[config.mk]
export PLATFORM = ihp-sg13g2
export DESIGN_NAME = load_store_unit
export DESIGN_NICKNAME = d
export VERILOG_FILES = /design/src/rtl/load_store_unit_pkg.sv /design/src/rtl/byte_lane_align.sv /design/src/rtl/load_store_unit.sv
export SDC_FILE = /design/constraint.sdc
export NUM_CORES = 1
export LEC_CHECK = 0
export BUFFER_PORTS_ARGS = -buffer_cell sg13g2_buf_2
export CAP_MARGIN = 20
export CORE_MARGIN = 20
export CORE_UTILIZATION = 44
export DETAILED_ROUTE_END_ITERATION = 8
export MAX_ROUTING_LAYER = Metal4
export PLACE_DENSITY_LB_ADDON = 0.2
export SYNTH_ARGS = -nofsm -noshare
export SYNTH_HDL_FRONTEND = slang
export SYNTH_HIERARCHICAL = 1
export SYNTH_SLANG_ARGS = --single-unit
[constraint.sdc]
create_clock -name clk -period 1.3 [get_ports clk]
set_clock_uncertainty 0.05 [all_clocks]
set_input_delay 0.065 -clock clk [delete_from_list [all_inputs] [get_ports clk]]
set_output_delay 0.065 -clock clk [all_outputs]
set_load 0.02 [all_outputs]
[src/rtl/load_store_unit_pkg.sv]
// rtl/load_store_unit_pkg.sv - shared types and constants for the load/store unit
package load_store_unit_pkg;

    typedef enum logic [1:0] {
        IDLE = 2'd0,
        BUSY = 2'd1,
        DONE = 2'd2
    } lsu_state_t;

    localparam logic [3:0] WSTRB_WORD = 4'b1111;
    localparam logic [3:0] WSTRB_NONE = 4'b0000;

    // Only word accesses have an alignment requirement; byte accesses may hit any lane.
    function automatic logic is_misaligned(input logic is_byte, input logic [1:0] offset);
        return !is_byte && (offset != 2'b00);
    endfunction

endpackage

[src/rtl/byte_lane_align.sv]
// rtl/byte_lane_align.sv - byte-lane steering for stores and lane extraction/sign extension for loads
module byte_lane_align
    import load_store_unit_pkg::*;
(
    input  logic [1:0]  i_offset,
    input  logic        i_is_byte,
    input  logic [31:0] i_store_data,
    input  logic [31:0] i_rdata,
    output logic [31:0] o_wdata,
    output logic [3:0]  o_wstrb,
    output logic [31:0] o_load_data
);

    logic [7:0] w_lane;

    always_comb begin
        w_lane = i_rdata[7:0];
        case (i_offset)
            2'd0:    w_lane = i_rdata[7:0];
            2'd1:    w_lane = i_rdata[15:8];
            2'd2:    w_lane = i_rdata[23:16];
            default: w_lane = i_rdata[31:24];
        endcase
    end

    always_comb begin
        o_load_data = i_rdata;
        o_wdata     = i_store_data;
        o_wstrb     = WSTRB_WORD;
        if (i_is_byte) begin
            o_load_data = {{24{w_lane[7]}}, w_lane};
            o_wdata     = {4{i_store_data[7:0]}};
            o_wstrb     = 4'b0001 << i_offset;
        end
    end

endmodule

[src/rtl/load_store_unit.sv]
// rtl/load_store_unit.sv - load/store unit with IDLE/BUSY/DONE handshake to a single-ack memory bus
// Optional bus-ack timeout abort is enabled by defining LSU_TIMEOUT_EN.
module load_store_unit
    import load_store_unit_pkg::*;
#(
    parameter int TIMEOUT_CYCLES = 255
) (
    input  logic        clk,
    input  logic        rst,
    input  logic        read_mem,
    input  logic        write_mem,
    input  logic        load_byte,
    input  logic        store_byte,
    input  logic [31:0] addr,
    input  logic [31:0] store_data,
    output logic [31:0] bus_addr,
    output logic [31:0] bus_wdata,
    output logic [3:0]  bus_wstrb,
    output logic        bus_ren,
    output logic        bus_wen,
    input  logic [31:0] bus_rdata,
    input  logic        bus_ack,
    output logic [31:0] load_data,
    output logic        mem_stall,
    output logic        mem_error
);

    lsu_state_t  r_state;
    lsu_state_t  w_next_state;
    logic [31:0] r_addr;
    logic [31:0] r_store_data;
    logic [31:0] r_load_data;
    logic        r_is_store;
    logic        r_is_byte;
    logic        r_mem_error;

    logic        w_req;
    logic        w_req_byte;
    logic        w_misaligned;
    logic        w_timeout;
    logic        w_err_next;
    logic        w_capture;
    logic [31:0] w_wdata;
    logic [3:0]  w_wstrb;
    logic [31:0] w_load_aligned;

    // A simultaneous read and write request is treated as a store.
    assign w_req        = read_mem | write_mem;
    assign w_req_byte   = write_mem ? store_byte : load_byte;
    assign w_misaligned = is_misaligned(w_req_byte, addr[1:0]);

    byte_lane_align u_align (
        .i_offset     (r_addr[1:0]),
        .i_is_byte    (r_is_byte),
        .i_store_data (r_store_data),
        .i_rdata      (bus_rdata),
        .o_wdata      (w_wdata),
        .o_wstrb      (w_wstrb),
        .o_load_data  (w_load_aligned)
    );

`ifdef LSU_TIMEOUT_EN
    localparam logic [7:0] TIMEOUT_LAST = 8'(TIMEOUT_CYCLES - 1);

    logic [7:0] r_wait_cnt;

    always_ff @(posedge clk) begin
        if (rst || (r_state != BUSY)) begin
            r_wait_cnt <= '0;
        end else begin
            r_wait_cnt <= r_wait_cnt + 8'd1;
        end
    end

    assign w_timeout = (r_state == BUSY) && (r_wait_cnt == TIMEOUT_LAST);
`else
    assign w_timeout = 1'b0;
`endif

    always_comb begin
        w_next_state = r_state;
        w_err_next   = 1'b0;
        w_capture    = 1'b0;
        case (r_state)
            IDLE: begin
                if (w_req) begin
                    if (w_misaligned) begin
                        w_next_state = DONE;
                        w_err_next   = 1'b1;
                    end else begin
                        w_next_state = BUSY;
                    end
                end
            end
            BUSY: begin
                if (bus_ack) begin
                    w_next_state = DONE;
                    w_capture    = !r_is_store;
                end else if (w_timeout) begin
                    w_next_state = DONE;
                    w_err_next   = 1'b1;
                end
            end
            DONE:    w_next_state = IDLE;
            default: w_next_state = IDLE;
        endcase
    end

    always_ff @(posedge clk) begin
        if (rst) begin
            r_state      <= IDLE;
            r_addr       <= '0;
            r_store_data <= '0;
            r_load_data  <= '0;
            r_is_store   <= 1'b0;
            r_is_byte    <= 1'b0;
            r_mem_error  <= 1'b0;
        end else begin
            r_state     <= w_next_state;
            r_mem_error <= w_err_next;
            if ((r_state == IDLE) && w_req && !w_misaligned) begin
                r_addr       <= addr;
                r_store_data <= store_data;
                r_is_store   <= write_mem;
                r_is_byte    <= w_req_byte;
            end
            if (w_capture) begin
                r_load_data <= w_load_aligned;
            end
        end
    end

    // Bus requests are gated by rst so they drop in the reset cycle itself.
    assign bus_ren   = (r_state == BUSY) && !r_is_store && !rst;
    assign bus_wen   = (r_state == BUSY) &&  r_is_store && !rst;
    assign bus_wstrb = bus_wen ? w_wstrb : WSTRB_NONE;
    assign bus_wdata = w_wdata;
    assign bus_addr  = {r_addr[31:2], 2'b00};
    assign mem_stall = (r_state == BUSY) || ((r_state == IDLE) && w_req);
    assign load_data = r_load_data;
    assign mem_error = r_mem_error;

endmodule
== Word level (Yosys, flattened, before mapping) ==
Cells that the tools add are included.

* Bitwise gates (word level): 3
* Reductions and logical operators: 17
* Muxes and demuxes: 13
* Shift-type cells: 1
* Eq/ne operators: 5

{| class="wikitable"
|+ Operator list
! cell !! number
|-
| two-way mux 32 bit || 2
|-
| one-hot mux 8 bit (3 select lines) || 1
|-
| two-way mux 4 bit || 2
|-
| logical AND 1 bit || 7
|-
| two-way mux 2 bit || 3
|-
| == test 2 x 1 -> 1 bit (second input constant) || 2
|-
| zero test 1 bit || 4
|-
| zero test 2 bit || 2
|-
| two-way mux 1 bit || 4
|-
| inequality test 2 bit (second input constant) || 2
|-
| one-hot mux 2 bit (2 select lines) || 1
|-
| left shift 1 x 2 -> 4 bit (first input constant) || 1
|-
| OR reduction 3 bit || 1
|-
| == test 2 bit (second input constant) || 1
|-
| inverter 1 bit || 2
|-
| AND reduction 2 bit || 1
|-
| nonzero test 2 bit || 1
|-
| logical OR 1 bit || 1
|-
| OR 1 bit || 1
|}

* Register bits after elaboration: 101
* Output and inout port bits: 104
* Logic and storage cells: 46

== Depth between registers and ports, before layout ==
Gate-level depths: netlist (run 1).

* Depth after elaboration: 6
* Depth in mapped cells: 9
* Mapped depth without buffers: 5

== Modules after synthesis ==
The synthesis (run 1) kept the hierarchy.

{| class="wikitable"
|+ By module, submodules not included
! module !! times used !! sequential area each (µm²) !! cells an instance !! area each (µm²)
|-
| load_store_unit || 1 || 4,947.9 || 491 || 9,082.8
|-
| byte_lane_align || 1 || 0.0 || 165 || 1,446.0
|}

== Least setup slack after synthesis (run 1) ==
OpenSTA, ideal clock, no wires.

* Path type: register to register
* From: register r_addr[0]
* To: register r_load_data[6] (netlist: load_data[6])
* Stages on the path, launching flop included: 7
* Setup time: 0.126 ns
* Arrival: 0.854 ns
* Setup slack: 0.270 ns
* Period minus slack after synthesis: 1.030 ns
* Data required time: 1.124 ns
* Path through: dfrbpq_1 -> inv_2 -> buf_4 -> mux2_1 -> a221oi_1 -> nand2_1 -> a21oi_1

* Longest elaborated chain between the ends: 3
* Elaborated cells between the ends (all ways): 5

{| class="wikitable"
|+ RTL lines
! element !! RTL line !! RTL
|-
| from (decl) || load_store_unit.sv:30 || <nowiki>logic [31:0] r_addr;</nowiki>
|-
| from (signal assigned) || load_store_unit.sv:122 || <nowiki>r_addr <= addr;</nowiki>
|-
| == test 2 bit, or another cell as far along || byte_lane_align.sv:18 || <nowiki>case (i_offset)</nowiki>
|-
| one-hot mux 8 bit (3 select lines) (*) || byte_lane_align.sv:18 ||
|-
| two-way mux 32 bit (*) || byte_lane_align.sv:30 || <nowiki>if (i_is_byte) begin</nowiki>
|-
| named net w_load_aligned[6] || load_store_unit.sv:45 || <nowiki>logic [31:0] w_load_aligned;</nowiki>
|-
| to (signal assigned) || load_store_unit.sv:128 || <nowiki>r_load_data <= w_load_aligned;</nowiki>
|-
| to (decl) || load_store_unit.sv:32 || <nowiki>logic [31:0] r_load_data;</nowiki>
|}

Mark *: on every way through the listed nets, which the timed path passes. The rest lies on a longest branch.
A chain may end at the register's enable or synchronous reset.

== Final worst setup path (run 1) ==
* From: input write_mem
* To: register r_addr[6]

* Longest elaborated chain between the ends: 5
* Elaborated cells between the ends (all ways): 7

{| class="wikitable"
|+ RTL lines
! element !! RTL line !! RTL
|-
| from (decl) || load_store_unit.sv:11 || <nowiki>input logic write_mem,</nowiki>
|-
| two-way mux 1 bit || load_store_unit.sv:49 || <nowiki>assign w_req_byte = write_mem ? store_byte : load_byte;</nowiki>
|-
| zero test 1 bit || load_store_unit_pkg.sv:15 || <nowiki>return !is_byte && (offset != 2'b00);</nowiki>
|-
| logical AND 1 bit || load_store_unit_pkg.sv:15 ||
|-
| zero test 1 bit || load_store_unit.sv:121 || <nowiki>if ((r_state == IDLE) && w_req && !w_misaligned) begin</nowiki>
|-
| logical AND 1 bit (*) || load_store_unit.sv:121 ||
|}

Mark *: on every way between the ends. The rest lies on a longest branch, timed or not.

==> reports/metrics.cfg, run 1 <==
[detailed_routing]
vias=5235
routedWlPerCell_um=23.7
route.detailed.drc=0
wl_metal4_um=517
firstDrtPassIters=4
drtIter0Drc=215
drt-metal2-wl_mm=13.7
wl_metal3_mm=11.0
drt-total-wl_mm=25.3
ant_nets=0
vias_per_cell=4.92
top_layer=Metal4

[timing]
setup_viol=0
fin_crit_sh_pct=98.3
setup_tns_ps=0
slew_viol_final=0
max_slew_margin_pct=89.3
max_freq_mhz=782
fin_ws_ps=21.5
worst_pin_slew_ps=268
finalHoldViolCount=0
drv_fanout=1
rsz0062_at_grt=false
holdWs_ps=12.1
final.min_clock_period_ps=1280

[worst_setup_path]
crit_path_end_kind=register
r2r-start=r_addr[0]$_SDFFE_PP0P_
worstPathCellList=dlygate4sd3_1 > buf_2 > mux2_1 > or2_1 > and2_1 > buf_4 > buf_2 > mux2_1
start_kind=input pin
path_max_fanout=8
critPathKind=input pin to register
max_stage_delay_ps=360
required_ps=1440
crit_path_start=write_mem
crit_arrival_ps=1420
cp_slowest_cell=dlygate4sd3_1

[clock_tree]
cts_max_level=4
cts_root_buf=buf_8
cts_tree=built
clk_latency_ps=300
clockBufferDepth=2
cts_made_buffers=17
clkTransAtPathRegs_ps=30
cts_sinks=101

[min_path]
hold_path.class=input pin to register
min-delay-start=bus_rdata[1]

[finish]
finalNetCount=1159
fillers=1190
antennaDiodeCount=0
drive_gt1_share_pct=24.7
area_growth_pct=43.4
finalCoreUtilization_pct=64.8
finalInstanceArea_um2=15100
seq_area_um2=4950
multi_input_area_um2=4360
finalNonFillerCells=1065

[logic_synthesis]
yosysTopAreaCellShare_pct=47.0
synth_common_cells=nor2b_1 (136), dfrbpq_1 (101), mux2_1 (75), nand2_1 (73), buf_1 (69)
ys_ff_latch=101
syn_avg_cell_area_um2=16.1
syn_area_um2=10500
synthMostInstantiatedCell=nor2b_1
yosys-top-cells-area=dfrbpq_1 (47%), mux2_1 (13%), nor2b_1 (12%)
yosysSeqAreaShare_pct=47.0
syn_inst=656
synth.distinct_cells=27
yosysTopAreaCell=dfrbpq_1
synth-main-ff-cell=dfrbpq_1
yosys_warnings=4

[place]
place_area_um2=12900
port_buffers=204
placed_cells_incl_taps=952
hpwl_mm=19.5
place_ws_ps=69.5
gp_congestion=0.743

[power_and_ir_drop]
clockPowerShare_pct=31.5
comb_power_share_pct=16.9
total_power_mw=8.92
leakage_nw=626
ir_drop_mv=6.90
pwr-share-seq_pct=51.6
p_sw_share_pct=19.3
cellPowerDensity_nw_per_um2=590
power_switching_mw=1.72
p_int_mw=7.19

[grt]
grt_max_degree=17
antenna_found_initial=0
grt_first_pass_wirelength_mm=38.6
grt_use_total_pct=12.4
grt.overflow.total=0
first_global_vias=5625

[floorplan]
start_util_pct=45.2
die_h_um=195
tapCellCount=0
dieArea_um2=37900
die_x_um=195
core_area_um2=23300
ios=207
num_rows=40

[status]
status=finished, violations left
violations=max-fanout violations

[job]
max_cap_violations=0

[sequential cells by signal, indices dropped and copies added (netlist names)]
| signal | cells |
|---|---|
| r_state | 2 |
| r_is_byte | 1 |
| r_addr | 32 |
| r_store_data | 32 |
| load_data | 32 |
| mem_error | 1 |
| r_is_store | 1 |
[worst max-delay path, delay by kind of cell]
family | cells | cell delay [ps]
simple gates | 2 | 240
mux | 2 | 370
buf+inv | 4 | 750
[power by group through the flow]
stage / sequential (mW) / combinational (mW) / clock [mW]
3_5_place_dp: 4.64 / 1.33 / 0
2_1_floorplan: 4.62 / 0.974 / 0
3_3_place_gp: 4.63 / 1.31 / 0
5_1_grt: 4.62 / 1.63 / 3.00
4_1_cts: 4.60 / 1.50 / 2.86
6_report: 4.60 / 1.50 / 2.81
[path summary, 6_finish.rpt]
| check | to | slack, ps | cells past startpoint |
|---|---|---|---|
| worst max register to register | load_data[22]$_SDFFE_PP0P_ | 140 | 7 |
| worst min register to register | load_data[16]$_SDFFE_PP0P_ | 250 | 2 |
| worst min-delay path | load_data[1]$_SDFFE_PP0P_ | 10 | 5 |
| worst max-delay path | r_addr[6]$_SDFFE_PP0P_ | 20 | 8 |
[kinds of logic (layout without fill, tap and decap cells)]
| logic type | Yosys count | after routing | share of synthesized area (%) |
|---|---|---|---|
| simple gates | 240 | 240 | 19.6 |
| buf+inv | 141 | 449 | 11.6 |
| flops | 101 | 101 | 47.0 |
| compound gates | 97 | 97 | 8.77 |
| mux | 75 | 75 | 12.9 |
| other cells | 2 | 103 | 0.138 |
[final cells by class]
class | count | share of cell area [%]
sequential | 101 | 32.8
multi-input combinational | 412 | 28.9
timing repair buffer | 367 | 26.1
clock buffer | 17 | 4.96
tie | 103 | 4.95
inverter | 54 | 1.96
clock inverter | 11 | 0.396
[routing by layer]
layer	GRT usage (%)	vias up
Metal4	0.198	0
Metal2	22.5	2319
Metal5	-	-
Metal1	-	2850
Metal3	14.0	66
[what timing repair did]
item	CTS	global route
hold buffers	83	0
pin swaps	1	0
cloned	0	0
setup endpoints to repair	25	26
hold endpoints to repair	84	0
resized for setup	12	6
setup buffers	1	1
[cell usage in the layout, fill, tap and decap left out, types with 13 or more instances in the layout]
master / netlist / final
buf_16: 5 / 16
dlygate4sd3_1: 0 / 83
buf_2: 3 / 222
buf_1: 69 / 51
nor2_1: 13 / 13
nand2_1: 73 / 68
dfrbpq_1: 101 / 98
o21ai_1: 54 / 54
nor2b_1: 136 / 136
inv_1: 53 / 64
a21oi_1: 33 / 33
mux2_1: 75 / 75
tiehi: 1 / 101
No activity file was read; power rests on OpenSTA's default activity.
==> inputs of run 2 (changes only) <==
--- a/config.mk
+++ b/config.mk
@@ -8,7 +8,7 @@
 export BUFFER_PORTS_ARGS = -buffer_cell sg13g2_buf_2
 export CAP_MARGIN = 20
 export CORE_MARGIN = 20
-export CORE_UTILIZATION = 44
+export CORE_UTILIZATION = 30
 export DETAILED_ROUTE_END_ITERATION = 8
 export MAX_ROUTING_LAYER = Metal4
 export PLACE_DENSITY_LB_ADDON = 0.2
==> run 2 against run 1 <==
Against the previous run:
- the run still ends with max-fanout violations unresolved
- sequential share of layout area is 0.50 points lower
- global-route usage is 3.0 points lower
- fmax is 3.1% higher
- first-iteration DRC count is 25% lower
- sequential power hardly changed
- die area is 36% higher
- power is 0.90% higher
- critical path depth is 3 lower
- cell area is 1.5% higher
- final cell count is 0.75% higher
- hold slack better by 2.7 ps
- flip-flop and latch count stayed put
==> reports/metrics.cfg, run 2 (synthesis gave the netlist of run 1 again) <==
[timing]
max_slew_margin_pct=90.5
setup_tns_ps=0
fin_crit_sh_pct=95.4
drv_fanout=1
rsz0062_at_grt=true
setup_viol=0
slew_viol_final=0
worst_pin_slew_ps=238
max_freq_mhz=806
finalHoldViolCount=0
final.min_clock_period_ps=1240
fin_ws_ps=59.7

[finish]
fillers=2079
area_growth_pct=45.5
finalInstanceArea_um2=15300
layout_common_cells=buf_2 (216), nor2b_1 (136), tiehi (101)
layout_commonest_cell=buf_2
drive_gt1_share_pct=24.7
antennaDiodeCount=0
finalNonFillerCells=1073
finalNetCount=1167

[detailed_routing]
ant_nets=0
drt-total-wl_mm=26.5
route.detailed.drc=0
routedWlPerCell_um=24.7
vias_per_cell=4.74
vias=5082
drtIter0Drc=162
firstDrtPassIters=4

[worst_setup_path]
required_ps=1190
critPathKind=register to primary output
r2r_slack_ps=90
r2r-start=r_addr[0]$_SDFFE_PP0P_
worst_r2r_path_depth=7
start_kind=register
crit_path_end_kind=primary output
crit_arrival_ps=1130
path_max_fanout=5
r2r_end=load_data[3]$_SDFFE_PP0P_

[power_and_ir_drop]
cellPowerDensity_nw_per_um2=587
total_power_mw=9.00
leakage_nw=1260
ir_drop_mv=9.62

[floorplan]
dieArea_um2=51700
start_util_pct=31.1
die_h_um=227
core_area_um2=33900
die_x_um=227
tapCellCount=0
ios=207
num_rows=48

[job]
max_cap_violations=0

[place]
place_ws_ps=66.3
place_area_um2=13000
placed_cells_incl_taps=957
port_buffers=204
hpwl_mm=21.1
gp_congestion=0.727

[min_path]
min-delay-start=addr[0]
hold_path_end=r_addr[0]$_SDFFE_PP0P_
hold_path.class=input pin to register
min_path_cells=3

[grt]
first_global_vias=5691
grt_use_total_pct=9.36
grt_first_pass_wirelength_mm=39.2
antenna_found_initial=0
grt.overflow.total=0
grt_max_degree=17

[status]
status=finished, violations left
violations=max-fanout violations

[clock_tree]
clockBufferDepth=2
cts_root_buf=buf_8
cts_made_buffers=17
cts_max_level=4
cts_sinks=101
cts_tree=built
clkTransAtPathRegs_ps=30
clk_latency_ps=300

## run 2: what timing repair did
item	in CTS	in global routing
gates cloned	0	0
hold buffers	86	0
pin swaps	2	1
resized for setup	11	5
hold endpoints to repair	86	0
setup endpoints to repair	24	46
setup buffers	2	0
## run 2: worst max-delay path, stage by stage, from the launching register on
cell and delay [ps]:
dfrbpq_1 240, buf_2 110, o21ai_1 170, buf_1 110, and2_1 90, buf_2 110
## run 2: metal layers
metal   global-route usage (%)  routed length (µm)  vias to the layer above
Metal1                       -                   -                     2860
Metal2                    16.0               13900                     2188
Metal3                    11.5               12500                       34
Metal4                       0                 130                        0
Metal5                       -                   0                        -
## run 2: cell type report
type / instances / area (µm²) / area share, %
Tie cell: 103 / 748 / 4.88
Timing Repair Buffer: 375 / 4160 / 27.1
Clock inverter: 11 / 59.9 / 0.391
Clock buffer: 17 / 749 / 4.89
Inverter: 54 / 296 / 1.93
Sequential cell: 101 / 4950 / 32.3
Multi-Input combinational cell: 412 / 4370 / 28.5
## run 2: stage by stage
stage          hold WS (ps)  util (%)
3_5_place_dp            241      38.4
5_1_grt                6.64      45.2
3_3_place_gp            239      38.4
2_1_floorplan           155         -
6_report               14.8      45.2
4_1_cts              0.0297      45.2
## run 2: worst max path at each step
stage          slack (ps)                        end  depth (start not counted)                   start
2_1_floorplan         270  load_data[6]$_SDFFE_PP0P_                          6  r_addr[0]$_SDFFE_PP0P_
3_3_place_gp           80    r_addr[21]$_SDFFE_PP0P_                          7                 addr[0]
3_5_place_dp           70    r_addr[21]$_SDFFE_PP0P_                          7                 addr[0]
4_1_cts                20    r_addr[11]$_SDFFE_PP0P_                          8                 addr[1]
5_1_grt               -30              bus_wdata[12]                          5  r_is_byte$_SDFFE_PP0P_
6_report               60               bus_wstrb[0]                          5  r_addr[0]$_SDFFE_PP0P_
## run 2: report_power, final
| group | total, mW | internal [mW] | switching, mW |
|---|---|---|---|
| registers | 4.60 | 4.51 | 0.0889 |
| clock network | 2.85 | 1.87 | 0.984 |
| logic | 1.55 | 0.843 | 0.703 |
==> inputs of run 3 (changes only) <==
--- a/config.mk
+++ b/config.mk
@@ -5,6 +5,7 @@
 export SDC_FILE = /design/constraint.sdc
 export NUM_CORES = 1
 export LEC_CHECK = 0
+export ABC_AREA = 1
 export BUFFER_PORTS_ARGS = -buffer_cell sg13g2_buf_2
 export CAP_MARGIN = 20
 export CORE_MARGIN = 20
==> run 3 against run 2 <==
Against the previous run:
- the run still ends with max-fanout violations unresolved
- synthesized cell count grew 26%
- combinational power grew 23%
- non-clock buffer count shrank 14
- fmax shrank 1.9%
- power grew 5.7%
- critical endpoint is now r_state[0]$_SDFFE_PP0P_
- largest cell class unchanged
- largest power group unchanged
==> reports/metrics.cfg, run 3 <==
[logic_synthesis]
yosysTopAreaCellShare_pct=43.8
yosysTopAreaCell=dfrbpq_1
synth-main-ff-cell=dfrbpq_1
yosys-top-cells-area=dfrbpq_1 (44%), nor2_2 (12%), nand2_1 (10%)
yosysSeqAreaShare_pct=43.8
syn_inst=828
ys_ff_latch=101
yosys_warnings=4
synth_common_cells=nand2_1 (157), inv_1 (128), nor2_2 (122), dfrbpq_1 (101), nand3_1 (76)
syn_avg_cell_area_um2=13.6
syn_area_um2=11300
synthMostInstantiatedCell=nand2_1
synth.distinct_cells=23

[worst_setup_path]
crit_family=buffers and inverters
cpMostUsedCell=dlygate4sd3_1
crit_end=r_state[0]$_SDFFE_PP0P_
path_max_fanout=5
max_stage_delay_ps=400
worstPathCellList=dlygate4sd3_1 > buf_2 > nand2_1 > nand3_1 > nand2_2 > a21oi_1 > dlygate4sd3_1
critPathKind=input pin to register
r2r_end=r_state[0]$_SDFFE_PP0P_
worst_r2r_path_depth=5
crit_path_end_kind=register
cp_slowest_cell=dlygate4sd3_1
cp.depth=7
crit_arrival_ps=1400
r2r-start=r_state[1]$_SDFFE_PP0P_
required_ps=1430
critPathBufInv=3
r2r_slack_ps=50
start_kind=input pin
crit_path_start=write_mem

[detailed_routing]
wl_metal4_um=287
drtIter0Drc=202
routedWlPerCell_um=23.2
drt-total-wl_mm=28.5
vias_per_cell=4.68
ant_nets=0
drt-metal2-wl_mm=15.5
route.detailed.drc=0
wl_metal3_mm=12.7
vias=5749
firstDrtPassIters=4

[clock_tree]
clkTransAtPathRegs_ps=30
cts_tree=built
cts_max_level=4
clk_latency_ps=300
cts_sinks=101
clockBufferDepth=2
cts_made_buffers=17
cts_root_buf=buf_8

[timing]
worst_pin_slew_ps=268
fin_crit_sh_pct=97.2
holdWs_ps=16.4
max_slew_margin_pct=89.3
final.min_clock_period_ps=1260
finalHoldViolCount=0
slew_viol_final=0
setup_viol=0
rsz0062_at_grt=true
fin_ws_ps=36.0
drv_fanout=1
max_freq_mhz=791

[floorplan]
tapCellCount=0
ios=207
num_rows=50
start_util_pct=30.9
die_x_um=234
core_area_um2=36600
dieArea_um2=54800
die_h_um=234

[place]
gp_congestion=0.708
port_buffers=204
place_ws_ps=106
placed_cells_incl_taps=1127
hpwl_mm=23.0
place_area_um2=13600

[finish]
area_growth_pct=38.7
drive_gt1_share_pct=34.0
finalNonFillerCells=1229
antennaDiodeCount=0
seq_area_um2=4950
layout_commonest_cell=buf_2
multi_input_area_um2=4550
finalInstanceArea_um2=15700
layout_common_cells=buf_2 (217), nand2_1 (153), inv_1 (139)
finalNetCount=1323
fillers=2365

[status]
violations=max-fanout violations
status=finished, violations left

[power_and_ir_drop]
ir_drop_mv=21.3
total_power_mw=9.51
leakage_nw=1400
cellPowerDensity_nw_per_um2=607

[min_path]
hold_path.class=input pin to register
min_path_cells=5

[grt]
grt_first_pass_wirelength_mm=42.8
grt_use_total_pct=9.56
antenna_found_initial=0
grt_max_degree=17
grt.overflow.total=0
first_global_vias=6228

[job]
max_cap_violations=0

==> run 3: how the worst min path moves through the flow <==
| stage | start | end | slack [ps] |
|---|---|---|---|
| CTS | store_data[31] | r_store_data[31]$_SDFFE_PP0P_ | 0.8 |
| floorplan | rst | r_state[0]$_SDFFE_PP0P_ | 70 |
| global route | bus_rdata[2] | load_data[2]$_SDFFE_PP0P_ | 20 |
| detailed placement | rst | r_state[0]$_SDFFE_PP0P_ | 180 |
| finish | store_data[31] | r_store_data[31]$_SDFFE_PP0P_ | 20 |
| global placement | rst | r_state[0]$_SDFFE_PP0P_ | 180 |
==> run 3: what timing repair did <==
item / in CTS / in global routing
endpoints found under the hold margin: 72 / 0
pin swaps: 0 / 1
setup endpoints to repair: 26 / 26
hold buffers: 71 / 0
resized for setup: 12 / 8
setup buffers: 0 / 3
==> run 3: worst register-to-register path: stages, from the launching register on <==
cell           delay (ps)
dfrbpq_1              220
nor2_2                 80
nor2b_2               140
nand2_2               150
a21oi_1               100
dlygate4sd3_1         380
==> run 3: report_power, final <==
| part | internal, mW | switching, mW |
|---|---|---|
| combinational | 0.839 | 1.07 |
| clock | 1.87 | 0.986 |
| sequential | 4.61 | 0.141 |
| total | 7.32 | 2.19 |
==> run 3: cells by family after synthesis <==
logic type             Yosys count  share of synthesized area, %
buffers and inverters          223                          16.0
and+or+nand+nor                410                          32.7
AOI/OAI and AO/OA               92                          7.39
DFF                            101                          43.8
other                            2                         0.129
==> run 3: layout make-up <==
cell class / instances / area share [%]
Tie cell: 103 / 4.77
Clock buffer: 17 / 4.79
Clock inverter: 11 / 0.382
Sequential cell: 101 / 31.6
Inverter: 134 / 4.80
Multi-Input combinational cell: 502 / 29.1
Timing Repair Buffer: 361 / 24.6
==> run 3: per-stage QoR <==
step                TNS [ps]  utilization, %
finish                     0            42.8
global route           -33.0            42.8
CTS                        0            42.7
detailed placement         0            37.2
global placement           0            37.2
floorplan                  0               -
==> run 3: per-layer routing <==
layer   part of all wire [%]  GRT usage [%]
Metal2                    55           17.2
Metal3                    44           11.1
Metal4                   1.0              0
Metal5                     0              -
